===== config.mk =====
export PLATFORM = asap7
export DESIGN_NAME = vga_sync_generator_flat
export DESIGN_NICKNAME = d
export VERILOG_FILES = /design/src/rtl/vga_sync_generator_pkg.sv /design/src/rtl/vga_sync_generator_if.sv /design/src/rtl/vga_sync_generator_vertical_counter.sv /design/src/rtl/vga_sync_generator.sv /design/src/flat_wrapper.sv
export SDC_FILE = /design/constraint.sdc
export NUM_CORES = 1
export LEC_CHECK = 0
export BUFFER_PORTS_ARGS = -buffer_cell BUFx2_ASAP7_75t_R
export CAP_MARGIN = 20
export CORE_MARGIN = 0.75
export CORE_UTILIZATION = 60
export CORNER = BC
export CTS_BUF_LIST = BUFx2_ASAP7_75t_R
export CTS_CLUSTER_SIZE = 24
export DETAILED_ROUTE_END_ITERATION = 8
export GPL_TIMING_DRIVEN = 0
export PLACE_DENSITY = 0.94
export SLEW_MARGIN = 20
export SYNTH_ARGS = -nofsm -noshare
export SYNTH_HDL_FRONTEND = slang
export SYNTH_HIERARCHICAL = 1
export SYNTH_MINIMUM_KEEP_SIZE = 0
export SYNTH_SLANG_ARGS = --single-unit

===== constraint.sdc =====
# times in ps, capacitances in fF
create_clock -name clk_25MHz -period 670 [get_ports clk_25MHz]
set_input_delay 33.5 -clock clk_25MHz [delete_from_list [all_inputs] [get_ports clk_25MHz]]
set_output_delay 33.5 -clock clk_25MHz [all_outputs]
set_load 2 [all_outputs]

===== src/rtl/vga_sync_generator_pkg.sv =====
// Shared VGA timing defaults (640x480@60), vertical-phase encoding and raster payload type.
// Optional VGA_FRAME_COUNT_EN adds the frame counter width.
package vga_sync_generator_pkg;

   localparam int unsigned CNT_W = 10;

`ifdef VGA_FRAME_COUNT_EN
   localparam int unsigned FRAME_W = 16;
`endif

   localparam int unsigned DEF_H_ACTIVE = 640;
   localparam int unsigned DEF_H_FP     = 16;
   localparam int unsigned DEF_H_SYNC   = 96;
   localparam int unsigned DEF_H_TOTAL  = 800;
   localparam int unsigned DEF_V_ACTIVE = 480;
   localparam int unsigned DEF_V_FP     = 10;
   localparam int unsigned DEF_V_SYNC   = 2;
   localparam int unsigned DEF_V_TOTAL  = 525;

   typedef enum logic [1:0] {
      VS_ACTIVE = 2'd0,
      VS_FRONT  = 2'd1,
      VS_SYNC   = 2'd2,
      VS_BACK   = 2'd3
   } vs_state_t;

   typedef struct packed {
      logic             hsync;
      logic             vsync;
      logic             video_on;
      logic [CNT_W-1:0] pixel_x;
      logic [CNT_W-1:0] pixel_y;
   } raster_t;

   // Half-open window test lo <= value < hi on counter-width operands.
   function automatic logic in_window(input logic [CNT_W-1:0] value,
                                      input logic [CNT_W-1:0] lo,
                                      input logic [CNT_W-1:0] hi);
      return (value >= lo) && (value < hi);
   endfunction

endpackage


===== src/rtl/vga_sync_generator_if.sv =====
// Raster bus between the horizontal counter / pixel pipeline (master) and the sync generator (slave).
// frame_count exists only when VGA_FRAME_COUNT_EN is defined.
interface vga_sync_generator_if;
   import vga_sync_generator_pkg::*;

   logic [CNT_W-1:0] H_count_value;
   logic             enable_V_counter;
   logic [CNT_W-1:0] V_count_value;
   logic             hsync;
   logic             vsync;
   logic             video_on;
   logic [CNT_W-1:0] pixel_x;
   logic [CNT_W-1:0] pixel_y;
   logic             frame_start;

`ifdef VGA_FRAME_COUNT_EN
   logic [FRAME_W-1:0] frame_count;

   modport master (
      output H_count_value, enable_V_counter,
      input  V_count_value, hsync, vsync, video_on, pixel_x, pixel_y, frame_start, frame_count
   );

   modport slave (
      input  H_count_value, enable_V_counter,
      output V_count_value, hsync, vsync, video_on, pixel_x, pixel_y, frame_start, frame_count
   );
`else
   modport master (
      output H_count_value, enable_V_counter,
      input  V_count_value, hsync, vsync, video_on, pixel_x, pixel_y, frame_start
   );

   modport slave (
      input  H_count_value, enable_V_counter,
      output V_count_value, hsync, vsync, video_on, pixel_x, pixel_y, frame_start
   );
`endif

endinterface


===== src/rtl/vga_sync_generator_vertical_counter.sv =====
// Line counter, vertical-phase FSM and frame_start pulse; advances only on the line strobe.
// With VGA_FRAME_COUNT_EN it also counts frame wraps.
module vga_sync_generator_vertical_counter
   import vga_sync_generator_pkg::*;
#(
   parameter int unsigned V_ACTIVE = DEF_V_ACTIVE,
   parameter int unsigned V_FP     = DEF_V_FP,
   parameter int unsigned V_SYNC   = DEF_V_SYNC,
   parameter int unsigned V_TOTAL  = DEF_V_TOTAL
) (
   input  logic               clk,
   input  logic               rst_n,
   input  logic               enable,
   output logic [CNT_W-1:0]   v_count,
   output vs_state_t          state,
`ifdef VGA_FRAME_COUNT_EN
   output logic [FRAME_W-1:0] frame_count,
`endif
   output logic               frame_start
);

   localparam logic [CNT_W-1:0] V_LAST      = CNT_W'(V_TOTAL - 1);
   localparam logic [CNT_W-1:0] FRONT_START = CNT_W'(V_ACTIVE);
   localparam logic [CNT_W-1:0] SYNC_START  = CNT_W'(V_ACTIVE + V_FP);
   localparam logic [CNT_W-1:0] BACK_START  = CNT_W'(V_ACTIVE + V_FP + V_SYNC);

   logic             wrap_c;
   logic [CNT_W-1:0] v_next_c;

   always_comb begin
      wrap_c   = enable && (v_count == V_LAST);
      v_next_c = (v_count == V_LAST) ? '0 : v_count + CNT_W'(1);
   end

   // Phase transitions are decided on the line number being entered.
   always_ff @(posedge clk or negedge rst_n) begin
      if (!rst_n) begin
         v_count     <= '0;
         state       <= VS_ACTIVE;
         frame_start <= 1'b0;
`ifdef VGA_FRAME_COUNT_EN
         frame_count <= '0;
`endif
      end else begin
         frame_start <= wrap_c;
         if (enable) begin
            v_count <= v_next_c;
            case (state)
               VS_ACTIVE: if (v_next_c == FRONT_START) state <= VS_FRONT;
               VS_FRONT:  if (v_next_c == SYNC_START)  state <= VS_SYNC;
               VS_SYNC:   if (v_next_c == BACK_START)  state <= VS_BACK;
               VS_BACK:   if (v_next_c == '0)          state <= VS_ACTIVE;
               default:   state <= VS_ACTIVE;
            endcase
         end
`ifdef VGA_FRAME_COUNT_EN
         if (wrap_c) frame_count <= frame_count + FRAME_W'(1);
`endif
      end
   end

endmodule


===== src/rtl/vga_sync_generator.sv =====
// VGA raster closer: H decode plus registered sync/video/pixel outputs around the vertical counter.
// Define VGA_FRAME_COUNT_EN to add the 16-bit frame_count output.
module vga_sync_generator
   import vga_sync_generator_pkg::*;
#(
   parameter int unsigned H_ACTIVE = DEF_H_ACTIVE,
   parameter int unsigned H_FP     = DEF_H_FP,
   parameter int unsigned H_SYNC   = DEF_H_SYNC,
   parameter int unsigned H_TOTAL  = DEF_H_TOTAL,
   parameter int unsigned V_ACTIVE = DEF_V_ACTIVE,
   parameter int unsigned V_FP     = DEF_V_FP,
   parameter int unsigned V_SYNC   = DEF_V_SYNC,
   parameter int unsigned V_TOTAL  = DEF_V_TOTAL,
   parameter bit          SYNC_POL = 1'b0
) (
   input logic                 clk_25MHz,
   input logic                 reset_n,
   vga_sync_generator_if.slave bus
);

   localparam logic [CNT_W-1:0] H_ACT_END = CNT_W'(H_ACTIVE);
   localparam logic [CNT_W-1:0] HS_START  = CNT_W'(H_ACTIVE + H_FP);
   localparam logic [CNT_W-1:0] HS_END    = CNT_W'(H_ACTIVE + H_FP + H_SYNC);
   localparam logic [CNT_W-1:0] H_LIMIT   = CNT_W'(H_TOTAL);

   localparam raster_t RASTER_RST = '{
      hsync:    ~SYNC_POL,
      vsync:    ~SYNC_POL,
      video_on: 1'b0,
      pixel_x:  '0,
      pixel_y:  '0
   };

   logic [CNT_W-1:0] v_count;
   vs_state_t        v_state;
   logic             frame_start;
`ifdef VGA_FRAME_COUNT_EN
   logic [FRAME_W-1:0] frame_count;
`endif

   vga_sync_generator_vertical_counter #(
      .V_ACTIVE (V_ACTIVE),
      .V_FP     (V_FP),
      .V_SYNC   (V_SYNC),
      .V_TOTAL  (V_TOTAL)
   ) u_vertical_counter (
      .clk         (clk_25MHz),
      .rst_n       (reset_n),
      .enable      (bus.enable_V_counter),
      .v_count     (v_count),
      .state       (v_state),
`ifdef VGA_FRAME_COUNT_EN
      .frame_count (frame_count),
`endif
      .frame_start (frame_start)
   );

   raster_t raster_c;
   raster_t raster_q;
   logic    h_legal_c;
   logic    video_c;

   // Out-of-range H positions are forced to blanking.
   always_comb begin
      raster_c          = RASTER_RST;
      h_legal_c         = bus.H_count_value < H_LIMIT;
      video_c           = h_legal_c && (bus.H_count_value < H_ACT_END) && (v_state == VS_ACTIVE);
      raster_c.video_on = video_c;
      raster_c.hsync    = (h_legal_c && in_window(bus.H_count_value, HS_START, HS_END))
                          ? SYNC_POL : ~SYNC_POL;
      raster_c.vsync    = (v_state == VS_SYNC) ? SYNC_POL : ~SYNC_POL;
      if (video_c) begin
         raster_c.pixel_x = bus.H_count_value;
         raster_c.pixel_y = v_count;
      end
   end

   always_ff @(posedge clk_25MHz or negedge reset_n) begin
      if (!reset_n) raster_q <= RASTER_RST;
      else          raster_q <= raster_c;
   end

   assign bus.V_count_value = v_count;
   assign bus.frame_start   = frame_start;
   assign bus.hsync         = raster_q.hsync;
   assign bus.vsync         = raster_q.vsync;
   assign bus.video_on      = raster_q.video_on;
   assign bus.pixel_x       = raster_q.pixel_x;
   assign bus.pixel_y       = raster_q.pixel_y;
`ifdef VGA_FRAME_COUNT_EN
   assign bus.frame_count   = frame_count;
`endif

endmodule

===== src/flat_wrapper.sv =====
// flat-port wrapper written by rule: the top's interface ports become plain ports
module vga_sync_generator_flat import vga_sync_generator_pkg::*;
#(
   parameter int unsigned H_ACTIVE = DEF_H_ACTIVE,
   parameter int unsigned H_FP     = DEF_H_FP,
   parameter int unsigned H_SYNC   = DEF_H_SYNC,
   parameter int unsigned H_TOTAL  = DEF_H_TOTAL,
   parameter int unsigned V_ACTIVE = DEF_V_ACTIVE,
   parameter int unsigned V_FP     = DEF_V_FP,
   parameter int unsigned V_SYNC   = DEF_V_SYNC,
   parameter int unsigned V_TOTAL  = DEF_V_TOTAL,
   parameter bit          SYNC_POL = 1'b0
)
  (clk_25MHz, reset_n, bus_H_count_value, bus_enable_V_counter, bus_V_count_value, bus_hsync, bus_vsync, bus_video_on, bus_pixel_x, bus_pixel_y, bus_frame_start);
  vga_sync_generator_if bus_i ();
  input logic clk_25MHz;
  input logic reset_n;
  input wire logic [$bits(bus_i.H_count_value)-1:0] bus_H_count_value;
  input wire logic [$bits(bus_i.enable_V_counter)-1:0] bus_enable_V_counter;
  output wire logic [$bits(bus_i.V_count_value)-1:0] bus_V_count_value;
  output wire logic [$bits(bus_i.hsync)-1:0] bus_hsync;
  output wire logic [$bits(bus_i.vsync)-1:0] bus_vsync;
  output wire logic [$bits(bus_i.video_on)-1:0] bus_video_on;
  output wire logic [$bits(bus_i.pixel_x)-1:0] bus_pixel_x;
  output wire logic [$bits(bus_i.pixel_y)-1:0] bus_pixel_y;
  output wire logic [$bits(bus_i.frame_start)-1:0] bus_frame_start;
  assign bus_i.H_count_value = bus_H_count_value;
  assign bus_i.enable_V_counter = bus_enable_V_counter;
  assign bus_V_count_value = bus_i.V_count_value;
  assign bus_hsync = bus_i.hsync;
  assign bus_vsync = bus_i.vsync;
  assign bus_video_on = bus_i.video_on;
  assign bus_pixel_x = bus_i.pixel_x;
  assign bus_pixel_y = bus_i.pixel_y;
  assign bus_frame_start = bus_i.frame_start;
  vga_sync_generator #(.H_ACTIVE(H_ACTIVE), .H_FP(H_FP), .H_SYNC(H_SYNC), .H_TOTAL(H_TOTAL), .V_ACTIVE(V_ACTIVE), .V_FP(V_FP), .V_SYNC(V_SYNC), .V_TOTAL(V_TOTAL), .SYNC_POL(SYNC_POL)) u_core (.clk_25MHz(clk_25MHz), .reset_n(reset_n), .bus(bus_i));
endmodule

===== asap7_excerpts/config.mk =====
# Some lines of asap7/config.mk
# A value set with ?= is a default, which the design's own settings replace.
export DONT_USE_CELLS          = *x1p*_ASAP7* *xp*_ASAP7*
export DONT_USE_CELLS          += SDF* ICG*
export IO_PLACER_H             ?= M4
export IO_PLACER_V             ?= M5
export PLACE_DENSITY ?= 0.60
export MIN_ROUTING_LAYER       ?= M2
export MIN_CLK_ROUTING_LAYER   ?= M4
export MAX_ROUTING_LAYER       ?= M7

===== asap7_excerpts/tech.lef =====
# Some lines of asap7/lef/asap7_tech_1x_201209.lef
LAYER M1
  TYPE ROUTING ;
  DIRECTION VERTICAL ;
  PITCH 0.036 ;
  WIDTH 0.018 ;
END M1
LAYER M2
  TYPE ROUTING ;
  DIRECTION HORIZONTAL ;
  WIDTH 0.018 ;
  PITCH 0.045 0.036 ;
END M2
LAYER M3
  TYPE ROUTING ;
  DIRECTION VERTICAL ;
  PITCH 0.036 ;
  WIDTH 0.018 ;
END M3
LAYER M4
  TYPE ROUTING ;
  DIRECTION HORIZONTAL ;
  PITCH 0.048 ;
  WIDTH 0.024 ;
END M4
LAYER M5
  TYPE ROUTING ;
  DIRECTION VERTICAL ;
  PITCH 0.048 ;
  WIDTH 0.024 ;
END M5
LAYER M6
  TYPE ROUTING ;
  DIRECTION HORIZONTAL ;
  PITCH 0.064 ;
  WIDTH 0.032 ;
END M6
LAYER M7
  TYPE ROUTING ;
  DIRECTION VERTICAL ;
  PITCH 0.064 ;
  WIDTH 0.032 ;
  TYPE ROUTING ;
  DIRECTION VERTICAL ;
END M7
# Some lines of asap7/lef/asap7sc7p5t_28_R_1x_220121a.lef
SITE asap7sc7p5t
  CLASS CORE ;
  SIZE 0.054 BY 0.270 ;
END asap7sc7p5t

===== asap7_excerpts/setRC.tcl =====
# Some lines of asap7/setRC.tcl
# kohm/um and fF/um, for estimates until the routed wires are extracted.
set_layer_rc -layer M2 -resistance 4.62311E-02 -capacitance 1.84542E-01
set_layer_rc -layer M3 -resistance 3.63251E-02 -capacitance 1.53955E-01
set_layer_rc -layer M4 -resistance 2.03083E-02 -capacitance 1.89434E-01
set_layer_rc -layer M5 -resistance 1.93005E-02 -capacitance 1.71593E-01
set_layer_rc -layer M6 -resistance 1.18619E-02 -capacitance 1.76146E-01
set_layer_rc -layer M7 -resistance 1.25311E-02 -capacitance 1.47030E-01
set_wire_rc -signal -resistance 3.23151E-02 -capacitance 1.73323E-01
set_wire_rc -clock -resistance 5.13971E-02 -capacitance 1.44549E-01

===== asap7_excerpts/cells.lib =====
/* An excerpt, not the whole library; the values are those that the flow read. It holds, for a
   selection of cell families, the type with the most instances after synthesis of run 1. Some cells
   of the worst setup path after synthesis of run 1 are included. Delay tables are given for some
   arcs of that path, cut to the rows and columns near its slews and loads. Where several tables fit
   an arc's edges, the slowest sets its delay; tables that set no delay on this path are left out.
   All files have the units and conditions of the first. Other cells, attributes and tables are
   omitted. */
/* asap7/lib/NLDM/asap7sc7p5t_AO_RVT_FF_nldm_211120.lib.gz */
library (asap7sc7p5t_AO_RVT_FF_nldm_211120) {
  delay_model : table_lookup;
  capacitive_load_unit (1,ff);
  leakage_power_unit : "1pW";
  time_unit : "1ps";
  voltage_unit : "1V";
  nom_temperature : 0;
  nom_voltage : 0.77;
  operating_conditions (PVT_0P77V_0C) {
    process : 1;
    temperature : 0;
    voltage : 0.77;
  }
  lu_table_template (delay_template_7x7_x1) {
    variable_1 : input_net_transition;
    variable_2 : total_output_net_capacitance;
  }
  cell (AOI221x1_ASAP7_75t_R) {
    area : 0.20412;
    pin (Y) {
      direction : output;
      function : "(!A1 * !B1 * !C) + (!A1 * !B2 * !C) + (!A2 * !B1 * !C) + (!A2 * !B2 * !C)";
      timing () {
        related_pin : "A1";
        timing_sense : negative_unate;
        timing_type : combinational;
        when : "(A2 * B1 * !B2 * !C)";
        cell_rise (delay_template_7x7_x1) {
          index_1 ("10, 20");
          index_2 ("0.72, 1.44, 2.88");
          values ( \
            "11.2859, 14.1158, 19.6356", \
            "12.8534, 15.8894, 21.5012" \
          );
        }
      }
    }
    pin (A1) {
      direction : input;
      capacitance : 0.975663;
    }
    pin (A2) {
      direction : input;
      capacitance : 0.929709;
    }
    pin (B1) {
      direction : input;
      capacitance : 0.978058;
    }
    pin (B2) {
      direction : input;
      capacitance : 0.937198;
    }
    pin (C) {
      direction : input;
      capacitance : 0.953341;
    }
  }
}
/* asap7/lib/NLDM/asap7sc7p5t_INVBUF_RVT_FF_nldm_220122.lib.gz */
library (asap7sc7p5t_INVBUF_RVT_FF_nldm_211120) {
  lu_table_template (delay_template_7x7_x1) {
    variable_1 : input_net_transition;
    variable_2 : total_output_net_capacitance;
  }
  cell (BUFx6f_ASAP7_75t_R) {
    area : 0.1458;
    leakage_power () {
      value : 260.93;
    }
    pin (Y) {
      direction : output;
      function : "A";
      timing () {
        related_pin : "A";
        timing_sense : positive_unate;
        timing_type : combinational;
        cell_fall (delay_template_7x7_x1) {
          index_1 ("10, 20");
          index_2 ("2.88, 5.76, 11.52");
          values ( \
            "13.3651, 14.9841, 17.745", \
            "16.4406, 18.0847, 20.795" \
          );
        }
      }
    }
    pin (A) {
      direction : input;
      capacitance : 1.33316;
    }
  }
  cell (INVx1_ASAP7_75t_R) {
    area : 0.04374;
    leakage_power () {
      value : 32.6162;
    }
    pin (Y) {
      direction : output;
      function : "!A";
    }
    pin (A) {
      direction : input;
      capacitance : 0.683716;
    }
  }
}
/* asap7/lib/NLDM/asap7sc7p5t_SIMPLE_RVT_FF_nldm_211120.lib.gz */
library (asap7sc7p5t_SIMPLE_RVT_FF_nldm_250407) {
  lu_table_template (delay_template_7x7) {
    variable_1 : input_net_transition;
    variable_2 : total_output_net_capacitance;
  }
  cell (AND3x1_ASAP7_75t_R) {
    area : 0.08748;
    cell_leakage_power : 64.4823;
    leakage_power () {
      value : 64.4823;
    }
    pin (Y) {
      direction : output;
      function : "(A * B * C)";
    }
    pin (A) {
      direction : input;
      capacitance : 0.653322;
    }
    pin (B) {
      direction : input;
      capacitance : 0.612447;
    }
    pin (C) {
      direction : input;
      capacitance : 0.645417;
    }
  }
  cell (AND4x2_ASAP7_75t_R) {
    area : 0.11664;
    pin (Y) {
      direction : output;
      function : "(A * B * C * D)";
      timing () {
        related_pin : "B";
        timing_sense : positive_unate;
        timing_type : combinational;
        cell_rise (delay_template_7x7) {
          index_1 ("10, 20");
          index_2 ("1.44, 2.88, 5.76");
          values ( \
            "26.0284, 29.3006, 34.6245", \
            "28.0405, 31.3066, 36.6259" \
          );
        }
      }
    }
    pin (A) {
      direction : input;
      capacitance : 0.656848;
    }
    pin (B) {
      direction : input;
      capacitance : 0.613642;
    }
    pin (C) {
      direction : input;
      capacitance : 0.611367;
    }
    pin (D) {
      direction : input;
      capacitance : 0.629098;
    }
  }
  cell (OR5x2_ASAP7_75t_R) {
    area : 0.13122;
    pin (Y) {
      direction : output;
      function : "(A) + (B) + (C) + (D) + (E)";
      timing () {
        related_pin : "D";
        timing_sense : positive_unate;
        timing_type : combinational;
        cell_fall (delay_template_7x7) {
          index_1 ("10, 20");
          index_2 ("2.88, 5.76, 11.52");
          values ( \
            "42.8022, 48.5231, 57.7645", \
            "44.4456, 50.171, 59.4132" \
          );
        }
      }
    }
    pin (A) {
      direction : input;
      capacitance : 0.567263;
    }
    pin (B) {
      direction : input;
      capacitance : 0.522543;
    }
    pin (C) {
      direction : input;
      capacitance : 0.520554;
    }
    pin (D) {
      direction : input;
      capacitance : 0.52043;
    }
    pin (E) {
      direction : input;
      capacitance : 0.562403;
    }
  }
  cell (XNOR2x1_ASAP7_75t_R) {
    area : 0.17496;
    pin (Y) {
      direction : output;
      function : "(A * B) + (!A * !B)";
      timing () {
        related_pin : "B";
        timing_sense : positive_unate;
        timing_type : combinational;
        when : "A";
        cell_rise (delay_template_7x7) {
          index_1 ("10, 20, 40");
          index_2 ("0.72, 1.44");
          values ( \
            "15.2475, 16.6891", \
            "16.9695, 18.4264", \
            "19.5197, 21.0044" \
          );
        }
      }
    }
    pin (A) {
      direction : input;
      capacitance : 1.68122;
    }
    pin (B) {
      direction : input;
      capacitance : 1.69924;
    }
  }
  cell (XNOR2x2_ASAP7_75t_R) {
    area : 0.16038;
    cell_leakage_power : 154.365;
    leakage_power () {
      value : 154.365;
    }
    pin (Y) {
      direction : output;
      function : "(A * B) + (!A * !B)";
    }
    pin (A) {
      direction : input;
      capacitance : 1.08224;
    }
    pin (B) {
      direction : input;
      capacitance : 1.01434;
    }
  }
}
/* asap7/lib/NLDM/asap7sc7p5t_SEQ_RVT_FF_nldm_220123.lib */
library (asap7sc7p5t_SEQ_RVT_FF_nldm_220123) {
  cell (DFFASRHQNx1_ASAP7_75t_R) {
    area : 0.37908;
    leakage_power () {
      value : 190.671;
    }
    pin (QN) {
      direction : output;
      function : "IQN";
    }
    pin (CLK) {
      direction : input;
      capacitance : 0.503152;
    }
    pin (D) {
      direction : input;
      capacitance : 0.623429;
    }
    pin (RESETN) {
      direction : input;
      capacitance : 0.802909;
    }
    pin (SETN) {
      direction : input;
      capacitance : 1.16446;
    }
    ff (IQN,IQNN) {
      clear : "!SETN";
      clocked_on : "CLK";
      next_state : "!D";
      preset : "!RESETN";
    }
  }
}

# Use of the excerpt's cells after synthesis of run 1
# cell count total_area_um2
set synth_cell_usage {}
lappend synth_cell_usage {INVx1 44 1.925}
lappend synth_cell_usage {DFFASRHQNx1 36 13.647}
lappend synth_cell_usage {AND3x1 16 1.400}
lappend synth_cell_usage {XNOR2x2 7 1.123}
lappend synth_cell_usage {BUFx6f 6 0.875}
lappend synth_cell_usage {AOI221x1 1 0.204}
lappend synth_cell_usage {XNOR2x1 1 0.175}
lappend synth_cell_usage {OR5x2 1 0.131}
lappend synth_cell_usage {AND4x2 1 0.117}
lappend synth_cell_usage {{types not in the excerpt (28)} 71 7.450}
lappend synth_cell_usage {{all cells} 184 27.046}

# Cell delays on the worst setup path before layout of run 1
# No wires, ideal clock.
dict set report synth_path_start {
  path_kind {register -> register}
  launch_clock_arrival_ps 0.0
}
# cell arc edge_in_out in_slew_ps output_load_fF arc_delay_ps out_arrival_ps
set synth_path_arcs {}
lappend synth_path_arcs {DFFASRHQNx1 {CLK -> QN} {rise -> fall} 0.0 1.33 38.3 38.3}
lappend synth_path_arcs {BUFx6f {A -> Y} {fall -> fall} 18.3 7.53 18.4 56.7}
lappend synth_path_arcs {OR5x2 {D -> Y} {fall -> fall} 10.1 4.63 46.3 103.0}
lappend synth_path_arcs {OR3x1 {B -> Y} {fall -> fall} 22.7 0.49 22.1 125.1}
lappend synth_path_arcs {AO221x1 {A2 -> Y} {fall -> fall} 7.8 0.98 22.6 147.7}
lappend synth_path_arcs {AOI221x1 {A1 -> Y} {fall -> rise} 10.1 1.30 13.6 161.3}
lappend synth_path_arcs {AND4x2 {B -> Y} {rise -> rise} 19.3 2.93 31.3 192.6}
lappend synth_path_arcs {XNOR2x1 {B -> Y} {rise -> rise} 16.8 0.62 16.2 208.8}
dict set report synth_capture {
  arrival_ps 208.8
  t_required_ps 654.4
  slack_ps 445.7
}

==> run metrics, run 1 <==
total number of vias 1,857; Area growth syn-to-layout 25.44%; Placer Congestion 0.5030; CTS tree done; row count 24; total gr overflow 0; worst reg-to-reg setup slack 435 ps; Seq/Total Area, Yosys 0.5046; synth warn 34; post-route ant nets 0; mapped cell area 27.05 um^2; Peak Freq 4.261 GHz; Leak Pwr 17.05 nW; r2r endpoint u_core/u_vertical_counter/state[1]; largest net degree at the start of global routing 37; pre-CTS WS 439.5 ps; cell breakdown of the critical path BUFx4f > OR5x2 > OR3x1 > AO221x1 > AOI221x1 > AND4x2 > XNOR2x1; Synth Instances 184; MaxCap Viol Count 0; Slew Limit Headroom 0.6161; Hold EP u_core/bus.pixel_x[0]; setup ws final 435.3 ps; status finished, final reports clean; Cell Int Power 0.1854 mW; antenna cells 0; worst skew pair latency 37 ps; clock share of power 0.129; sw frac 0.3953; Clock transition at path regs 25 ps; RSZ-0062 raised after global routing no; final setup vio count 0; Final Hold Viols 0; critical path launch point type flop; Sw Pwr 0.1212 mW; DRT M2 WL 138 um; Final period util 0.3503; slowest CP cell DFFASRHQNx1; Tot GR Track Use 0.08430; Final min period 234.7 ps; Reg power frac 0.316; Pins Over Slew Limit 0; Top Layer Used M5; pwr dens 9039 nW/um^2; CTS buffer count 5; Max H-tree Level 2; setup TNS 0 ps; critical setup path kind flop to flop; cell depth of the worst hold path 2; IO Port Bufs 46; post-synth cell types 37; TritonCTS Sinks 36; io pins 47; clock root buffer BUFx2; global-route wire length before repair 731 um; worst slew pin tran 122.8 ps; combinational power share 0.554; via/cell ratio 5.785; Reg2Reg Depth 7; Max rail drop VDD 2188 uV; Core ar. 43.39 um^2; Hold Crit Class primary input to flop; WP data required 694 ps; DRT iter0 DRCs 10; vias in the first global route 1,699; critical path peak fanout 10; Layout Skew 3.179 ps; Worst path max stage delay 47 ps; initial core utilization 0.6233; post-DP HPWL 339.4 um; CP startpoint u_core/u_vertical_counter/v_count[0]; Die Y 8.213 um; Total Wirelength 425 um; clk buf depth 2; Die X-Extent 8.213 um; die area 67.45 um^2; Hold Crit Start bus_H_count_value[0]; nets 285; Syn Area/Cell 0.1470 um^2; CP Capture Type flop; #FFs+latches synth 36; WP data arrival 259 ps; ratio of cells with drive above 1 in the final layout 0.3883; worst hold margin 2.467 ps; DR WL M4 38 um; DR pass1 iterations 3; Critical R2R Launch u_core/u_vertical_counter/v_count[0]; DRC 0; WL M3 226 um; Wirelength per Cell 1.324 um
## area by class of cell
type	count	area [um^2]
clock buffers	6	0.4374
multi-input cells	92	10.16
clock inverters	2	0.1312
flip-flops and latches	36	13.65
inverters	44	1.925
tie cells	36	1.575
fillers	204	9.462
plain buffers	10	1.225
repair buffers	47	3.426
well taps	48	1.400
## cells in the mapped netlist, drive strengths merged
cell / number / area share
AND3: 25 / 0.086
AND4: 3 / 0.012
XNOR2: 8 / 0.048
NAND3: 1 / 0.0059
AND2: 5 / 0.016
OA211: 2 / 0.0086
OR2: 3 / 0.013
XOR2: 1 / 0.0059
OR5: 2 / 0.0092
AND5: 1 / 0.0043
OAI21: 4 / 0.017
NOR3: 1 / 0.0059
AO21: 3 / 0.0097
NAND2: 4 / 0.013
NOR2: 5 / 0.016
TIEHI: 2 / 0.0032
AOI221: 1 / 0.0075
BUF: 10 / 0.045
OR3: 9 / 0.035
OAI22: 2 / 0.011
AOI21: 2 / 0.0086
DFFASRHQN: 36 / 0.50
INV: 44 / 0.071
OR4: 5 / 0.021
AO221: 2 / 0.011
OA21: 3 / 0.011
## power by group through the flow
stage	Clock [mW]	Sequential (mW)	Combinational (mW)
floorplan	0	0.0977	0.141
global placement	0	0.0988	0.169
detailed placement	0	0.0992	0.170
CTS	0.0400	0.0971	0.170
global route	0.0429	0.0984	0.178
finish	0.0397	0.0970	0.170
## cell families after synthesis
family          share of synthesized area
compound gates                    0.08518
xor+xnor                          0.05391
buf+inv                            0.1164
flops                              0.5046
other cells                      0.003235
simple gates                       0.2367
## critical path: cells and delay by family (launching register included)
family	cells	cell delay, ps
AND/OR/NAND/NOR	3	97
flip-flops	1	47
buffers and inverters	1	21
XOR/XNOR	1	17
AO/OA/AOI/OAI	2	37
## metrics by stage
stage	utilization	power (mW)	instances	instance area, um^2
floorplan	-	0.2389	218	28.53
global placement	0.7671	0.2676	312	33.29
detailed placement	0.7671	0.2691	312	33.29
CTS	0.7802	0.3075	320	33.85
global route	0.7819	0.3194	321	33.93
finish	0.7819	0.3067	321	33.93
## timing repair
item	4_1_cts	5_1_grt
endpoints found under the hold margin	0	1
hold buffers	0	1
gates resized for setup	0	0
setup buffers	0	0
## layout by cell type, fill, tap and decap left out, drive strengths merged, types with 4 or more instances in the layout
cell and instances:
AND3 25, DFFASRHQN 36, OR4 5, NAND2 4, INV 46, XNOR2 8
AND2 5, TIEHI 36, OR3 9, BUF 63, NOR2 5, OAI21 4
## flip-flops by register name, summed over array words and instances (netlist names)
signal and count:
u_core/u_vertical_counter/v_count 10, u_core/bus.pixel_x 10, u_core/u_vertical_counter/state 2, u_core/bus.hsync 1
u_core/bus.pixel_y 10, u_core/bus.vsync 1, u_core/bus.video_on 1, u_core/u_vertical_counter/frame_start 1
## metal layers
metal	vias up	track usage
M1	724	-
M2	979	0.1767
M3	123	0.1766
M4	31	0.02829
M5	0	0.03109
M6	0	0
M7	-	0
## worst max path at each step
stage / slack, ps / endpoint / cells past startpoint
after global routing: 428 / u_core/u_vertical_counter/state[1] / 7
after floorplan: 446 / u_core/u_vertical_counter/state[1] / 7
after CTS: 436 / u_core/u_vertical_counter/state[1] / 7
final: 435 / u_core/u_vertical_counter/state[1] / 7
after global placement: 440 / u_core/u_vertical_counter/state[1] / 7
after detailed placement: 439 / u_core/u_vertical_counter/state[1] / 7
No activity file was read; power rests on OpenSTA's default activity.
==> inputs of run 2 (changes only) <==
--- a/config.mk
+++ b/config.mk
@@ -8,13 +8,13 @@
 export BUFFER_PORTS_ARGS = -buffer_cell BUFx2_ASAP7_75t_R
 export CAP_MARGIN = 20
 export CORE_MARGIN = 0.75
-export CORE_UTILIZATION = 60
+export CORE_UTILIZATION = 56
 export CORNER = BC
 export CTS_BUF_LIST = BUFx2_ASAP7_75t_R
 export CTS_CLUSTER_SIZE = 24
 export DETAILED_ROUTE_END_ITERATION = 8
 export GPL_TIMING_DRIVEN = 0
-export PLACE_DENSITY = 0.94
+export PLACE_DENSITY = 0.89
 export SLEW_MARGIN = 20
 export SYNTH_ARGS = -nofsm -noshare
 export SYNTH_HDL_FRONTEND = slang
==> constraint.sdc (replaced) <==
# times in ps, capacitances in fF
create_clock -name clk_25MHz -period 220 [get_ports clk_25MHz]
set_input_delay 11 -clock clk_25MHz [delete_from_list [all_inputs] [get_ports clk_25MHz]]
set_output_delay 11 -clock clk_25MHz [all_outputs]
set_load 2 [all_outputs]
==> run 2 against run 1 <==
Against the previous run:
- the flow now finishes with violations (setup timing)
- clock power grew to 3.0 times the previous value
- worst setup slack worse by 440 ps
- sequential power grew to 3.1 times the previous value
- maximum frequency is 4.2% higher
- global-route usage is 1.1 points higher
- worst hold slack worse by 0.26 ps
- first-iteration DRC count grew to 4.5 times the previous value
- critical path type unchanged
==> run metrics, run 2 (synthesis results as in run 1) <==
Max rail drop VDD 6046 uV (+180%); clk buf depth 2 (unchanged); fill cell count 226 (+11%); failing checks setup timing; sw frac 0.3919 (-0.003398); Sw Pwr 0.3911 mW (+220%); pre-CTS WS -10.77 ps (-450.2 ps); Core ar. 46.66 um^2 (+7.5%); worst slew pin tran 115.9 ps (-6.995 ps); MaxCap Viol Count 0 (unchanged); critical setup path kind flop to flop; Register Area 13.65 um^2 (unchanged); Placer Congestion 0.5234 (+4.1%); Cell Int Power 0.6070 mW (+230%); area of the multi-input gates 10.16 um^2 (unchanged); total number of vias 2,053 (+11%); Final min period 225.3 ps (-9.388 ps); antenna cells 0 (unchanged); Hold Crit Class primary input to flop; nets 318 (+12%); Tot GR Track Use 0.09554 (+0.01124); Total Wirelength 508 um (+20%); critical path peak fanout 5 (-5); Peak Freq 4.439 GHz (+4.2%); overall power 0.9981 mW (+230%); TritonCTS Sinks 36 (unchanged); Layout Skew 4.129 ps (+0.9504 ps); Slew Limit Headroom 0.6380 (+0.02186); status finished with violations; WP data arrival 251 ps (-8 ps); final setup vio count 1 (+1); via/cell ratio 5.767 (-0.31%); Area growth syn-to-layout 35.09%; WP data required 245 ps (-449 ps); Wirelength per Cell 1.427 um (+7.8%); Pins Over Slew Limit 0 (unchanged); Die X-Extent 8.449 um (+2.9%); io pins 47 (unchanged); post-DP HPWL 345.3 um (+1.7%); setup ws final -5.290 ps (-440.6 ps); die area 71.39 um^2 (+5.8%); clock share of power 0.120 (-0.009); DP Cell Count 314 (+0.64%); Final period util 1.024 (+0.6738); row count 25 (+4.2%); global-route wire length before repair 843 um (+15%); DRT iter0 DRCs 45 (+35); combinational power share 0.583 (+0.029); Die Y 8.449 um (+2.9%); pwr dens 27,320 nW/um^2 (+200%); DRC 0 (unchanged); clock root buffer BUFx2; total gr overflow 0 (unchanged); worst skew pair latency 39 ps (about the same); vias in the first global route 1,953 (+15%); initial core utilization 0.5797 (-0.04363); Clock transition at path regs 25 ps (about the same); critical path launch point type flop; CP Capture Type flop; CTS buffer count 5 (unchanged); ratio of cells with drive above 1 in the final layout 0.4542 (+0.06597); IO Port Bufs 46 (unchanged); most frequent cells in the layout BUFx2, INVx1, DFFASRHQNx1, TIEHIx1, AND3x1; CTS tree done; Final Hold Viols 0 (unchanged); RSZ-0062 raised after global routing yes; final instance count without filler cells 356 (+11%); largest net degree at the start of global routing 37 (unchanged); DR pass1 iterations 4 (+1); commonest non-fill, non-tap cell in the layout BUFx2; Reg power frac 0.297 (-0.019); Max H-tree Level 2 (unchanged); post-route ant nets 0 (unchanged); Leak Pwr 18.88 nW (+11%)
[run 2: cell count changes in the layout (fill, tap and decap cells not counted), sizes merged]
cell | before | now
INV | 46 | 47
BUF | 63 | 95
[run 2: timing repair]
action                     CTS  global route
gates resized for setup      1             0
hold endpoints to repair    48             1
gates cloned                 0             0
setup buffers                7             2
setup endpoints to repair    2             2
hold buffers                24             1
pin swaps                    4             2
[run 2: final timing paths]
| path | cells after the start | startpoint | slack [ps] | end |
|---|---|---|---|---|
| max | 7 | u_core/u_vertical_counter/v_count[1] | -5 | u_core/u_vertical_counter/state[1] |
| min | 4 | bus_H_count_value[9] | 2 | u_core/bus.pixel_x[8] |
| max reg2reg | 7 | u_core/u_vertical_counter/v_count[1] | -5 | u_core/u_vertical_counter/state[1] |
| min reg2reg | 2 | u_core/u_vertical_counter/v_count[2] | 49 | u_core/u_vertical_counter/v_count[2] |
| max in group asynchronous | 3 | reset_n | 156 | u_core/bus.hsync |
| min in group asynchronous | 3 | reset_n | 11 | u_core/u_vertical_counter/v_count[8] |
[run 2: cell type report]
cell class	instances	share of cell area
buffer	10	0.03432
clock buffer	5	0.009976
clock inverter	3	0.005188
inverter	44	0.05267
multi-input combinational	92	0.2781
sequential	36	0.3735
tap	50	0.03990
tie	36	0.04310
timing repair buffer	80	0.1632
[run 2: stage by stage]
| step | TNS [ps] | area [um^2] | util | hold WS [ps] |
|---|---|---|---|---|
| floorplan | -4.113 | 28.53 | - | -14.79 |
| global placement | -10.43 | 33.34 | 0.7147 | 22.09 |
| detailed placement | -11.94 | 33.34 | 0.7147 | 22.12 |
| CTS | -6.435 | 36.29 | 0.7778 | 0.3457 |
| global route | -13.14 | 36.54 | 0.7831 | 0.4959 |
| finish | -5.290 | 36.54 | 0.7831 | 2.211 |
[run 2: metal layers]
metal | GRT usage | wire [um]
M2 | 0.1761 | 153
M3 | 0.2227 | 280
M4 | 0.03123 | 57
M5 | 0.03222 | 17
M6 | 0 | 0
M7 | 0 | 0
[run 2: power by group through the flow]
| stage | clock network [mW] | registers [mW] | logic [mW] |
|---|---|---|---|
| after floorplan | 0 | 0.297 | 0.430 |
| after global placement | 0 | 0.301 | 0.514 |
| after detailed placement | 0 | 0.303 | 0.519 |
| after CTS | 0.121 | 0.296 | 0.568 |
| after global routing | 0.128 | 0.300 | 0.605 |
| final | 0.120 | 0.296 | 0.582 |
[run 2: critical path, stage by stage (launching register included)]
cell         delay [ps]
DFFASRHQNx1          45
BUFx6f               16
OR4x2                37
OR3x4                35
AO21x1               17
AOI221x1             14
AND4x2               32
XNOR2x1              16
